<file path="src/rtl/commit_map_table.sv">
// Committed architectural-to-physical register map: returns superseded tags to the free list on
// commit and streams the whole map on rewind. Define COMMIT_MAP_ZERO_REG_EN to hard-wire arch reg 0.
module commit_map_table #(
    parameter int  ARCH_REGS = 32,
    parameter int  TAG_W     = 6,
    localparam int IDX_W     = $clog2(ARCH_REGS)
) (
    input  logic             clk,
    input  logic             reset,
    input  logic             en,
    input  logic             commitValid,
    output logic             commitReady,
    input  logic             commitHasDest,
    input  logic [IDX_W-1:0] commitArch,
    input  logic [TAG_W-1:0] commitPhys,
    output logic             put,
    output logic             enablePut,
    output logic [TAG_W-1:0] writePut,
    input  logic             rewind,
    output logic             dumpValid,
    output logic [IDX_W-1:0] dumpArch,
    output logic [TAG_W-1:0] dumpPhys,
    output logic             dumpBusy
);

    localparam logic [IDX_W-1:0] LAST_IDX = IDX_W'(ARCH_REGS - 1);

    typedef enum logic {
        IDLE,
        DUMP
    } state_t;

    state_t           state;
    state_t           state_next;
    logic [IDX_W-1:0] idx;
    logic [IDX_W-1:0] idx_next;
    logic [IDX_W-1:0] dump_sel;
    logic [TAG_W-1:0] map [ARCH_REGS];

    logic             accept;
    logic             zero_dest;
    logic             write_map;
    logic             free_valid;
    logic [TAG_W-1:0] free_tag;

    // A commit to the hard-wired zero register frees its own tag instead of the mapped one.
`ifdef COMMIT_MAP_ZERO_REG_EN
    assign zero_dest = (commitArch == '0);
`else
    assign zero_dest = 1'b0;
`endif

    assign commitReady = en && (state == IDLE) && !rewind;
    assign accept      = commitValid && commitReady;
    assign free_valid  = accept && commitHasDest;
    assign write_map   = free_valid && !zero_dest;
    // Reading the live array lets a same-register commit on the next cycle see this cycle's write.
    assign free_tag    = zero_dest ? commitPhys : map[commitArch];

    // NOTE: every register below uses non-blocking assignment so all flops sample pre-edge values.
    always_ff @(posedge clk or negedge reset) begin
        if (!reset) begin
            state <= IDLE;
            idx   <= '0;
        end else begin
            state <= state_next;
            idx   <= idx_next;
        end
    end

    // NOTE: defaults first in every combinational block, otherwise unassigned paths infer latches.
    always_comb begin
        state_next = state;
        idx_next   = idx;
        if (en) begin
            unique case (state)
                IDLE: begin
                    if (rewind) begin
                        state_next = DUMP;
                        idx_next   = '0;
                    end
                end
                DUMP: begin
                    if (rewind) begin
                        idx_next = '0;
                    end else if (idx == LAST_IDX) begin
                        state_next = IDLE;
                        idx_next   = '0;
                    end else begin
                        idx_next = idx + 1'b1;
                    end
                end
            endcase
        end
    end

    always_comb begin
        dumpValid = 1'b0;
        dumpBusy  = 1'b0;
        dump_sel  = '0;
        if (state == DUMP) begin
            dumpValid = en;
            dumpBusy  = 1'b1;
            dump_sel  = idx;
        end
    end

    assign dumpArch = dump_sel;
    assign dumpPhys = map[dump_sel];

    // NOTE: the map resets to identity, so it is a flop array and cannot map onto a reset-less RAM.
    always_ff @(posedge clk or negedge reset) begin
        if (!reset) begin
            for (int i = 0; i < ARCH_REGS; i++) begin
                map[i] <= TAG_W'(i);
            end
        end else if (write_map) begin
            map[commitArch] <= commitPhys;
        end
    end

    // The put pulse is not gated by en beyond accept: a frozen cycle must still clear it.
    always_ff @(posedge clk or negedge reset) begin
        if (!reset) begin
            put       <= 1'b0;
            enablePut <= 1'b0;
            writePut  <= '0;
        end else begin
            put       <= accept;
            enablePut <= free_valid;
            writePut  <= free_valid ? free_tag : '0;
        end
    end

endmodule

</file>
<file path="config.mk">
export PLATFORM = asap7
export DESIGN_NAME = commit_map_table
export DESIGN_NICKNAME = d
export VERILOG_FILES = /design/src/rtl/commit_map_table.sv
export SDC_FILE = /design/constraint.sdc
export NUM_CORES = 1
export LEC_CHECK = 0
export BUFFER_PORTS_ARGS = -buffer_cell BUFx2_ASAP7_75t_R
export CAP_MARGIN = 20
export CELL_PAD_IN_SITES_DETAIL_PLACEMENT = 1
export CELL_PAD_IN_SITES_GLOBAL_PLACEMENT = 2
export CORE_AREA = 1.2 1.2 21.9 22.1
export CORNER = WC
export CTS_CLUSTER_DIAMETER = 20
export CTS_CLUSTER_SIZE = 16
export DETAILED_ROUTE_END_ITERATION = 8
export DIE_AREA = 0 0 23.1 23.3
export PLACE_DENSITY = 0.85
export SETUP_SLACK_MARGIN = 50.0
export SYNTH_ARGS = -nofsm -noshare
export SYNTH_HDL_FRONTEND = slang
export SYNTH_SLANG_ARGS = --single-unit
</file>
<file path="constraint.sdc">
# times in ps, capacitances in fF
create_clock -name clk -period 1170 [get_ports clk]
set_input_delay 234 -clock clk [delete_from_list [all_inputs] [get_ports clk]]
set_output_delay 234 -clock clk [all_outputs]
set_load 10 [all_outputs]
</file>
After elaboration in Yosys (flattened, before gate mapping). Index checks and enable logic that the tools add are counted.

Register bits after elaboration: 206. Input bits: 17. Output and inout bits: 22. Logic and storage cells: 74.

Add/subtract/negate cells: 1. Magnitude comparators: 3. Eq/ne operators: 2. Multiplexer cells: 21. Bitwise logic cells: 3. Reductions and logical operators: 7.

Operators by type and width (number): bitwise mux 192 bit (1); binary-select mux 6 bit (select 5 bit) (2); two-way mux 6 bit (6); demux 6 bit (select 5 bit) (1); two-way mux 5 bit (4); greater-or-equal comparator 6 bit (second input constant) (2); NOT 5 -> 6 bit (2); one-hot mux 5 bit (2 select lines) (1); < comparator 6 x 1 -> 1 bit (second input constant) (1); adder 5 x 1 -> 5 bit (second input constant) (1); == test 5 bit (second input constant) (1); logical AND 1 bit (5); two-way mux 1 bit (5); inequality test 2 bit (second input constant) (1); one-hot mux 1 bit (2 select lines) (1); AND reduction 2 bit (1); zero test 1 bit (1); NOT 1 bit (1).

Depth between registers and ports, before layout. Gate-level depths: netlist (run 1).

Word-level depth: 6. Depth in mapped cells: 9. Mapped depth without buffers: 7.

Least setup slack after synthesis (run 1). Ideal clock, no wire load.

Path kind: register to output. From: register state. To: output port dumpPhys[5]. Arrival: 469.8 ps. Data required time: 936.0 ps. Slack: 466.2 ps. Cell stages (with the launch flop): 8. Path buffers: 2. Path through: DFFASRHQNx1 BUFx6f INVx1 OA21x2 BUFx2 OA222x2 OA222x2 AOI21x1.

Longest elaborated chain between the ends: 5.

Ends and longest elaborated chain: from (decl) (line 33) `state_t state;`; from (signal assigned) (line 66) `state <= state_next;`; two-way mux 5 bit (line 101) `if (state == DUMP) begin`; NOT 5 -> 6 bit (implied by the code) (line 109) `assign dumpPhys = map[dump_sel];`; binary-select mux 6 bit (select 5 bit) (line 109); two-way mux 6 bit (implied by the code) (2 in series) (line 109); to (decl) (line 22) `output logic [TAG_W-1:0] dumpPhys,`.

No other way between the ends. The select of a mux whose other input is x is not followed.

Final worst setup path (run 1).
From: register idx[0]. To: output port dumpPhys[5].

Longest elaborated chain between the ends: 5.

Ends and longest elaborated chain: from (decl) (line 35) `logic [IDX_W-1:0] idx;`; from (signal assigned) (line 67) `idx <= idx_next;`; two-way mux 5 bit (line 101); NOT 5 -> 6 bit (implied by the code) (line 109); binary-select mux 6 bit (select 5 bit) (line 109); two-way mux 6 bit (implied by the code) (2 in series) (line 109).

No other way between the ends. The select of a mux whose other input is x is not followed.

==> results by group, run 1 <==
Route
  • DRT iter0 DRCs: ~520
  • Routed wire length: ~5400 microns
  • Post-detailed-route count of antenna-violating nets: 0
  • Via count: around 14000
  • Pre-antenna DRT Iters: 4
  • Vias per cell: ~8.2
  • Wire per inst: 3.063 microns
  • # DRC: 0

Synthesis
  • Synthesized area per cell: 0.1335 sq um
  • Yosys top cell area share: 0.4023
  • Synth Warn #: 1
  • Cell taking the most area after synthesis: DFFASRHQNx1
  • Post-synthesis cell area: between 150 and 200 sq um
  • FF+latch count, synth: 206
  • Synth area leaders: DFFASRHQNx1 40%, AO21x1 9.6%, OA21x2 8.1%
  • Post-Synthesis Cells: about 1500
  • Netlist cell types: 32
  • Register area share after synthesis: 0.4023

Clock tree
  • CTS sink cnt: 206
  • Clock tree buffer depth: 3
  • CTS clk-pin slew, worst paths: slightly above 30 ps
  • Post-CTS Setup Bufs: 0
  • Root Buffer: BUFx4
  • CTS resizes: 0
  • H-tree Lvls: 1
  • CTS Hold Bufs: 0
  • CTS Buf Count: 16
  • CTS tree: built
  • Clock latency on the worst-skew pair: ~140 ps

Floorplanning
  • Initial Util: 0.4586
  • Die X: 23.10 microns
  • Ports: 39
  • Die area: 538.2 sq um
  • CORE AREA: around 420 sq um
  • Die Y: ~23 microns
  • Row count: 76

Min path
  • Hold Crit Class: reg2reg

Timing
  • Slew Limit Fails: 0
  • Setup_tns: 0 ps
  • RSZ-0062 raised after global routing: false
  • Fmax: 1.000 GHz
  • Max-slew headroom: 0.02380
  • Final setup fails: 0
  • Worst Tran Pin Value: between 300 and 400 ps
  • Min Hold Slack: 97.58 ps
  • Final Skew: ~9.5 ps
  • Final Hold Viols: 0
  • Tmin final: around 1000 ps
  • Final Cycle Share: 0.8544

Finish
  • Share of cells above drive strength 1: 0.2831
  • FILL cells: ~2800
  • ANT cells: 0
  • Most frequent cells in the layout: 214 x AO21x1, 206 x DFFASRHQNx1, 206 x TIEHIx1, 177 x NAND2x1, 154 x OA21x2
  • Area of the multi-input gates: 97.13 sq um
  • Post-route core utilization: 0.4766
  • Non-Filler Instances: between 1500 and 2000
  • Area delta synth->final: 3.928%
  • Fin nets: 1617
  • Storage cell area: around 78 sq um
  • Commonest non-fill, non-tap cell in the layout: AO21x1

Power and ir drop
  • Internal: roughly 0.0002 W
  • Seq pwr share: 0.455
  • PwrDens: around 1500 mW/mm^2
  • Clock power frac: 0.291
  • Psw: 0.0001018 W
  • Leakage: 2192 nW
  • Switch share: 0.3290
  • Comb pwr share: 0.255
  • Worst vdd ir: between 0.8 and 0.9 mV

Global route
  • Pin count of the biggest net entering global routing: 89
  • Number of global-route vias before repair: 12590
  • GR Util All Layers: 0.1181
  • Gr ovfl total: 0
  • First-pass GRT wire length: 7848 microns

Placement
  • Cells after DPL: approximately 1700
  • IO buf count: 38
  • RePlAce Congestion: between 0.6 and 0.7
  • HPWL Detailed: 3593 microns

Critical path
  • Crit path max fanout: 26
  • WP data required: roughly 940 ps
  • Critical Path AT: between 700 and 800 ps
  • Crit path launch type: flop
  • Crit. End Element: primary output
  • Kind of critical path: reg2out

Flow run
  • Max Cap Viol: 0

Outcome
  • Outcome: completed
==> critical path: stages, from the launching register on <==
cell and delay [ps]:
DFFASRHQNx1 123, INVx2 99, BUFx2 129, AO21x1 56, OA21x2 32, OA222x2 51, OA22x2 36, AOI21x1 20
BUFx2 64
==> power by group through the flow <==
stage	registers, W	logic [W]	clock network (W)
6_report	0.000141	0.0000788	0.0000899
5_1_grt	0.000141	0.0000818	0.0000960
4_1_cts	0.000141	0.0000774	0.0000908
3_5_place_dp	0.000144	0.0000774	0
3_3_place_gp	0.000144	0.0000770	0
2_1_floorplan	0.000144	0.0000637	0
==> sequential cells by signal (all words and copies together) (netlist names) <==
register,cells
enablePut,1
idx,5
map,192
put,1
state,1
writePut,6
==> logic make-up (layout without fill, tap and decap cells) <==
kind of cell,Yosys count,after routing,synth area share
AOI/OAI and AO/OA,542,542,0.2904
buffers and inverters,252,193,0.09718
DFF,206,206,0.4023
other,1,206,0.0002253
and+or+nand+nor,453,453,0.2099
==> routing by layer <==
layer | wire length [microns] | part of all wire | global-route usage | vias up
M1 | - | - | - | 4982
M2 | 2058 | 0.38 | 0.2867 | 8392
M3 | 2726 | 0.51 | 0.2502 | 850
M4 | 492 | 0.092 | 0.02138 | 67
M5 | 88 | 0.016 | 0.01372 | 0
M6 | 0 | 0 | 0 | 0
M7 | 0 | 0 | 0 | -
==> path summary, 6_finish.rpt <==
path / end / start / slack [ps] / cells after the start
worst min-delay path: idx[3] / idx[3] / 98 / 1
worst min register to register: idx[3] / idx[3] / 98 / 1
min in group asynchronous: map[114] / reset / 112 / 1
worst max register to register: map[122] / state / 555 / 6
worst max-delay path: dumpPhys[5] / idx[0] / 170 / 8
max in group asynchronous: map[127] / reset / 798 / 2
==> cells in the mapped netlist <==
| cell type | count |
|---|---|
| DFFASRHQNx1 | 206 |
| BUFx6f | 19 |
| TIEHIx1 | 1 |
| AND4x1 | 1 |
| OR4x1 | 13 |
| INVx2 | 2 |
| AND3x4 | 2 |
| BUFx12f | 10 |
| OA22x2 | 10 |
| OAI22x1 | 1 |
| OR2x2 | 5 |
| OR3x1 | 2 |
| OA21x2 | 154 |
| OA222x2 | 9 |
| AND2x2 | 80 |
| BUFx4f | 8 |
| BUFx2 | 72 |
| BUFx3 | 23 |
| NAND2x2 | 8 |
| AOI21x1 | 3 |
| NAND2x1 | 177 |
| AO21x1 | 214 |
| AOI22x1 | 1 |
| AO221x1 | 10 |
| AND3x1 | 13 |
| OAI21x1 | 1 |
| OA211x2 | 106 |
| NOR2x1 | 150 |
| INVx1 | 118 |
| AO22x1 | 33 |
| AND5x2 | 1 |
| AND3x2 | 1 |
==> metrics by stage <==
| step | instance area, sq um | total power [W] | worst slack [ps] |
|---|---|---|---|
| after detailed placement | 198.4 | 0.0002218 | 328.3 |
| after global routing | 201.8 | 0.0003184 | 147.9 |
| final | 201.8 | 0.0003094 | 170.4 |
| after global placement | 198.4 | 0.0002214 | 332.5 |
| after CTS | 201.3 | 0.0003089 | 175.8 |
| after floorplan | 203.1 | 0.0002078 | 466.2 |
==> final cells by class <==
cell class,count,area share
multi-input combinational,995,0.4814
sequential,206,0.3871
tie,206,0.04466
inverter,120,0.02630
timing repair buffer,55,0.02406
tap,152,0.02197
clock buffer,18,0.01453
(Power assumes the default switching activity.)
==> run 2, diff against run 1 <==
--- a/config.mk
+++ b/config.mk
@@ -5,17 +5,18 @@
 export SDC_FILE = /design/constraint.sdc
 export NUM_CORES = 1
 export LEC_CHECK = 0
+export ABC_AREA = 1
 export BUFFER_PORTS_ARGS = -buffer_cell BUFx2_ASAP7_75t_R
 export CAP_MARGIN = 20
 export CELL_PAD_IN_SITES_DETAIL_PLACEMENT = 1
 export CELL_PAD_IN_SITES_GLOBAL_PLACEMENT = 2
-export CORE_AREA = 1.2 1.2 21.9 22.1
+export CORE_AREA = 1.2 1.2 24.1 24.3
 export CORNER = WC
 export CTS_CLUSTER_DIAMETER = 20
 export CTS_CLUSTER_SIZE = 16
 export DETAILED_ROUTE_END_ITERATION = 8
-export DIE_AREA = 0 0 23.1 23.3
-export PLACE_DENSITY = 0.85
+export DIE_AREA = 0 0 25.3 25.5
+export PLACE_DENSITY = 0.81
 export SETUP_SLACK_MARGIN = 50.0
 export SYNTH_ARGS = -nofsm -noshare
 export SYNTH_HDL_FRONTEND = slang
==> constraint.sdc (replaced) <==
# times in ps, capacitances in fF
create_clock -name clk -period 1070 [get_ports clk]
set_input_delay 214 -clock clk [delete_from_list [all_inputs] [get_ports clk]]
set_output_delay 214 -clock clk [all_outputs]
set_load 10 [all_outputs]
==> results by group, run 2 <==
Finish
  • Storage cell area: 78.09 sq um
  • Non-Filler Instances: between 1500 and 2000
  • Fin nets: between 1500 and 2000
  • ANT cells: 0
  • Share of cells above drive strength 1: 0.08836
  • Area delta synth->final: 5.292%
  • FILL cells: ~3300
  • Area of the multi-input gates: approximately 120 sq um
  • Most frequent cells in the layout: 582 x OAI21x1, 219 x INVx1, 206 x DFFASRHQNx1, 206 x TIEHIx1, 148 x NAND2x1
  • Max FFs per register: 192
  • Largest registers: map: 192 flops, writePut: 6 flops, idx: 5 flops
  • Commonest non-fill, non-tap cell in the layout: OAI21x1
  • Most flops, register: map

Clock tree
  • Clock tree buffer depth: 3
  • CTS tree: built
  • CTS clk-pin slew, worst paths: between 15 and 20 ps
  • CTS Hold Bufs: 0
  • CTS resizes: 0
  • CTS sink cnt: around 200
  • Clock latency on the worst-skew pair: between 100 and 150 ps
  • H-tree Lvls: 1
  • Root Buffer: BUFx8
  • CTS Buf Count: 16
  • Post-CTS Setup Bufs: 0

Synthesis
  • Synth Warn #: 1
  • Post-Synthesis Cells: between 1500 and 2000
  • Register area share after synthesis: 0.3499
  • Cell taking the most area after synthesis: DFFASRHQNx1
  • Most frequent cell after synthesis: OAI21x1
  • Netlist cell types: 28
  • Asr flop ratio synth: 1.000
  • Post-synthesis cell area: 223.2 sq um
  • Most used DFF post-synth: DFFASRHQNx1
  • FF+latch count, synth: between 200 and 250
  • Yosys top cell area share: 0.3499
  • Synthesized area per cell: approximately 0.13 sq um
  • Synth area leaders: DFFASRHQNx1 35%, OAI21x1 30%, NAND2x1 5.8%
  • Commonest cells post-synth: 582 x OAI21x1, 226 x INVx1, 206 x DFFASRHQNx1, 148 x NAND2x1, 92 x BUFx2

Timing
  • Max-slew headroom: 0.1049
  • Final worst-path setup slack: around 90 ps
  • Final setup fails: 0
  • Final Cycle Share: 0.9161
  • Slew Limit Fails: 0
  • Final Hold Viols: 0
  • Worst Tran Pin Value: between 200 and 300 ps
  • RSZ-0062 raised after global routing: false
  • Final Skew: 11.28 ps
  • Tmin final: 980.3 ps
  • Setup_tns: 0 ps
  • Fmax: between 1 and 1.5 GHz

Route
  • Vias per cell: between 8 and 9
  • Pre-antenna DRT Iters: 4
  • Wire per inst: ~3.1 microns
  • WL M2: ~2500 microns
  • M4 Routed Length: 479 microns
  • # DRC: 0
  • DR WL M3: around 3100 microns
  • Via count: 16150
  • DRT iter0 DRCs: about 270
  • Post-detailed-route count of antenna-violating nets: 0
  • Routed wire length: between 6000 and 7000 microns

Critical path
  • Worst R2R Start: state
  • Crit. End Element: primary output
  • Critical Path AT: 766 ps
  • Crit path launch type: flop
  • Crit path max fanout: 23
  • WP data required: ~860 ps
  • Kind of critical path: reg2out
  • Worst setup startpoint: state

Global route
  • Pin count of the biggest net entering global routing: 57
  • Gr ovfl total: 0
  • Number of global-route vias before repair: around 14000
  • GR Util All Layers: 0.1147
  • First-pass GRT wire length: a little over 9000 microns

Power and ir drop
  • Worst vdd ir: slightly above 1 mV
  • PwrDens: about 1900 mW/mm^2
  • Leakage: around 2500 nW

Placement
  • HPWL Detailed: 4303 microns
  • RePlAce Congestion: ~0.58
  • Dpl ws: between 200 and 250 ps
  • Cells after DPL: 1974
  • IO buf count: 38

Floorplanning
  • Die X: 25.30 microns
  • CORE AREA: about 520 sq um
  • Initial Util: 0.4257
  • Ports: 39
  • Die area: roughly 650 sq um
  • Die Y: around 26 microns
  • Row count: between 80 and 90

Flow run
  • Max Cap Viol: 0

Min path
  • Worst Hold Launch: idx[2]
  • Hold Crit Class: reg2reg

Outcome
  • Outcome: completed
run 2: cell count changes in the layout (fill, tap and decap cells not counted), sizes merged, moves of 13 or more:
cell,delta
AOI21,+64
OA21,-152
AO21,-209
AO22,-33
NAND2,-26
NOR2,-60
BUF,+23
OA211,-106
OR4,-13
OR3,+32
INV,+110
OAI22,+71
OAI21,+581
AND2,-43
run 2: per-stage QoR:
stage | instance area, sq um | utilization | hold WS (ps) | total power (W)
CTS | 235.0 | 0.4483 | 99.35 | 0.0004523
detailed placement | 229.8 | 0.4384 | 100.3 | 0.0003072
finish | 235.0 | 0.4483 | 99.32 | 0.0004501
global placement | 229.8 | 0.4384 | 101.0 | 0.0003066
floorplan | 232.1 | - | 93.31 | 0.0002726
global route | 235.0 | 0.4483 | 95.92 | 0.0004675
run 2: path summary, 6_finish.rpt:
path                          endpoint  slack (ps)  cells after the start
setup / recovery           dumpPhys[1]          90                      9
hold / removal                  idx[2]          99                      1
setup reg to reg              map[188]         397                      6
min in group asynchronous          put         100                      1
hold reg to reg                 idx[2]          99                      1
max in group asynchronous      map[14]         724                      2
run 2: where the power goes:
group	switching [W]	total [W]	internal, W
logic	0.000143	0.000202	0.0000568
clock network	0.0000651	0.000145	0.0000797
registers	0.00000243	0.000103	0.000101
total	0.000211	0.000450	0.000237
run 2: final cells by class:
cell class,instances,area share
repair buffers,78,0.02817
tie cells,206,0.03834
flip-flops and latches,206,0.3323
multi-input cells,1084,0.5141
inverters,230,0.04387
clock buffers,18,0.02209
well taps,170,0.02110
run 2: worst max-delay path: stages, from the launching register on:
cell and delay (ps):
DFFASRHQNx1 164, NOR2x2 136, BUFx3 97, OAI21x1 30, OAI21x1 26, NOR2x1 29, NOR2x1 26, NOR2x1 23
NOR2x1 30, BUFx2 66
run 2: per-layer routing:
layer	global-route usage	vias to the layer above	share of wire
M1	-	5608	-
M2	0.2876	9615	0.41
M3	0.2396	875	0.50
M4	0.01801	52	0.078
M5	0.01050	0	0.011
M6	0	0	0
M7	0	-	0
run 2: cells by family (layout without fill, tap and decap cells):
family,after synthesis,in the layout,synth area share
AND/OR/NAND/NOR,343,343,0.1421
buffers and inverters,399,326,0.1086
XOR/XNOR,1,1,0.0007186
flip-flops,206,206,0.3499
AO/OA/AOI/OAI,740,740,0.3985
other,1,206,0.0001960
==> run 3, diff against run 2 <==
--- a/config.mk
+++ b/config.mk
@@ -10,12 +10,13 @@
 export CAP_MARGIN = 20
 export CELL_PAD_IN_SITES_DETAIL_PLACEMENT = 1
 export CELL_PAD_IN_SITES_GLOBAL_PLACEMENT = 2
-export CORE_AREA = 1.2 1.2 24.1 24.3
+export CORE_AREA = 1 1 23.9 24.1
 export CORNER = WC
 export CTS_CLUSTER_DIAMETER = 20
 export CTS_CLUSTER_SIZE = 16
 export DETAILED_ROUTE_END_ITERATION = 8
-export DIE_AREA = 0 0 25.3 25.5
+export DIE_AREA = 0 0 24.9 25.1
+export MAX_ROUTING_LAYER = M5
 export PLACE_DENSITY = 0.81
 export SETUP_SLACK_MARGIN = 50.0
 export SYNTH_ARGS = -nofsm -noshare
==> results by group, run 3 (synthesized netlist as in run 2, its figures left out) <==
Global route
  • M2 Use GR: 0.2937
  • Grt M4 use: 0.01981
  • First-pass GRT wire length: 9005 microns
  • M3 Use GR: 0.2377
  • Number of global-route vias before repair: 14300
  • Pin count of the biggest net entering global routing: 65
  • Gr ovfl total: 0
  • GR Util All Layers: 0.1513
  • GR peak layer: M2

Floorplanning
  • CORE AREA: about 520 sq um
  • Ports: 39
  • Initial Util: 0.4257
  • Die Y: approximately 25 microns
  • Die X: 24.90 microns
  • Row count: 85
  • Die area: roughly 620 sq um

Min path
  • Hold Crit Class: reg2reg

Route
  • # DRC: 0
  • Vias per cell: just over 8
  • Pre-antenna DRT Iters: 4
  • Routed wire length: about 6000 microns
  • DRT iter0 DRCs: 254
  • Post-detailed-route count of antenna-violating nets: 0
  • Via count: about 16000
  • Wire per inst: just over 3 microns

Power and ir drop
  • PwrDens: 1915 mW/mm^2
  • Leakage: approximately 2500 nW
  • Worst vdd ir: roughly 1.6 mV

Clock tree
  • CTS Buf Count: 16
  • Clock tree buffer depth: 3
  • Clock latency on the worst-skew pair: 122 ps
  • H-tree Lvls: 1
  • CTS Hold Bufs: 0
  • CTS tree: built
  • CTS sink cnt: 206
  • Root Buffer: BUFx8
  • CTS clk-pin slew, worst paths: 20 ps

Placement
  • RePlAce Congestion: ~0.66
  • Dpl ws: between 200 and 250 ps
  • HPWL Detailed: roughly 4300 microns
  • Placed instance area: 229.7 sq um
  • IO buf count: 38

Timing
  • Setup_tns: 0 ps
  • Final Cycle Share: 0.9017
  • Tmin final: approximately 960 ps
  • Final Hold Viols: 0
  • Fmax: between 1 and 1.5 GHz
  • Slew Limit Fails: 0
  • RSZ-0062 raised after global routing: false
  • Worst Tran Pin Value: about 260 ps
  • Final setup fails: 0
  • Final worst-path setup slack: 105.2 ps
  • Max-slew headroom: 0.1728
  • Final Skew: between 10 and 15 ps

Finish
  • ANT cells: 0
  • Commonest non-fill, non-tap cell in the layout: OAI21x1
  • Largest registers: map: 192 flops, writePut: 6 flops, idx: 5 flops
  • Most flops, register: map
  • Fin nets: 1843
  • FILL cells: between 3000 and 4000
  • Max FFs per register: between 150 and 200
  • Final instance area: approximately 240 sq um
  • Most frequent cells in the layout: 582 x OAI21x1, 219 x INVx1, 206 x DFFASRHQNx1, 206 x TIEHIx1, 148 x NAND2x1
  • Area delta synth->final: 5.416%
  • Share of cells above drive strength 1: 0.09036

Critical path
  • Slowest Stage Delay on Critical Path: roughly 180 ps
  • Critical Path Slowest Stage Cell: DFFASRHQNx1
  • Critical path, cell by cell: BUFx5, NOR3x1, OAI21x1, OAI21x1, OAI21x1, NOR2x1, NOR2x1, BUFx2
  • Reg2Reg Setup Slack: a little under 500 ps
  • Crit. End Element: primary output
  • WP data required: 856 ps
  • Delay-heaviest family, CP: buffers and inverters
  • Crit path launch type: flop
  • WP buf/inv: 2
  • Critical Path AT: between 700 and 800 ps
  • Kind of critical path: reg2out
  • Critical path's most frequent cell: OAI21x1
  • Crit path max fanout: 45

Flow run
  • Max Cap Viol: 0

Outcome
  • Outcome: completed
-- run 3: cell count changes in the layout (fill, tap and decap cells not counted) --
cell   delta
BUFx5     -1
BUFx3     +2
BUFx2     +3
-- run 3: cell type report --
cell class	instances	area, sq um	area share
inverter	230	10.31	0.04382
sequential	206	78.09	0.3319
timing repair buffer	82	6.896	0.02931
clock buffer	18	5.190	0.02206
tie	206	9.010	0.03830
multi-input combinational	1084	120.8	0.5135
tap	170	4.957	0.02107
-- run 3: path summary, 6_finish.rpt --
kind / cells after the start / to / start
worst min-delay path: 1 / idx[2] / idx[2]
worst max-delay path: 8 / dumpPhys[3] / idx[0]
min in group asynchronous: 1 / idx[3] / reset
worst min register to register: 1 / idx[2] / idx[2]
max in group asynchronous: 2 / map[46] / reset
worst max register to register: 8 / map[51] / state
-- run 3: timing repair --
action | in CTS | in global routing
setup buffers | 0 | 4
gates resized for setup | 0 | 0
setup endpoints to repair | 0 | 6
-- run 3: power by group --
part	internal (W)	leakage (nW)	switching (W)
clock	0.0000797	112	0.0000658
combinational	0.0000560	2010	0.000142
sequential	0.000101	372	0.00000346
-- run 3: metal layers --
layer | wire [microns] | vias to the layer above | part of all wire
M1 | - | 5616 | -
M2 | 2469 | 9611 | 0.41
M3 | 3042 | 787 | 0.50
M4 | 491 | 60 | 0.081
M5 | 80 | 0 | 0.013
M6 | 0 | 0 | 0
M7 | 0 | - | 0
-- run 3: through the flow --
stage	instances	util	hold WS, ps	total power [W]
floorplan	1895	-	93.31	0.0002726
global placement	1974	0.4382	100.3	0.0003046
detailed placement	1974	0.4382	100.2	0.0003057
CTS	1992	0.4481	100.1	0.0004510
global route	1996	0.4488	101.6	0.0004661
finish	1996	0.4488	99.21	0.0004505
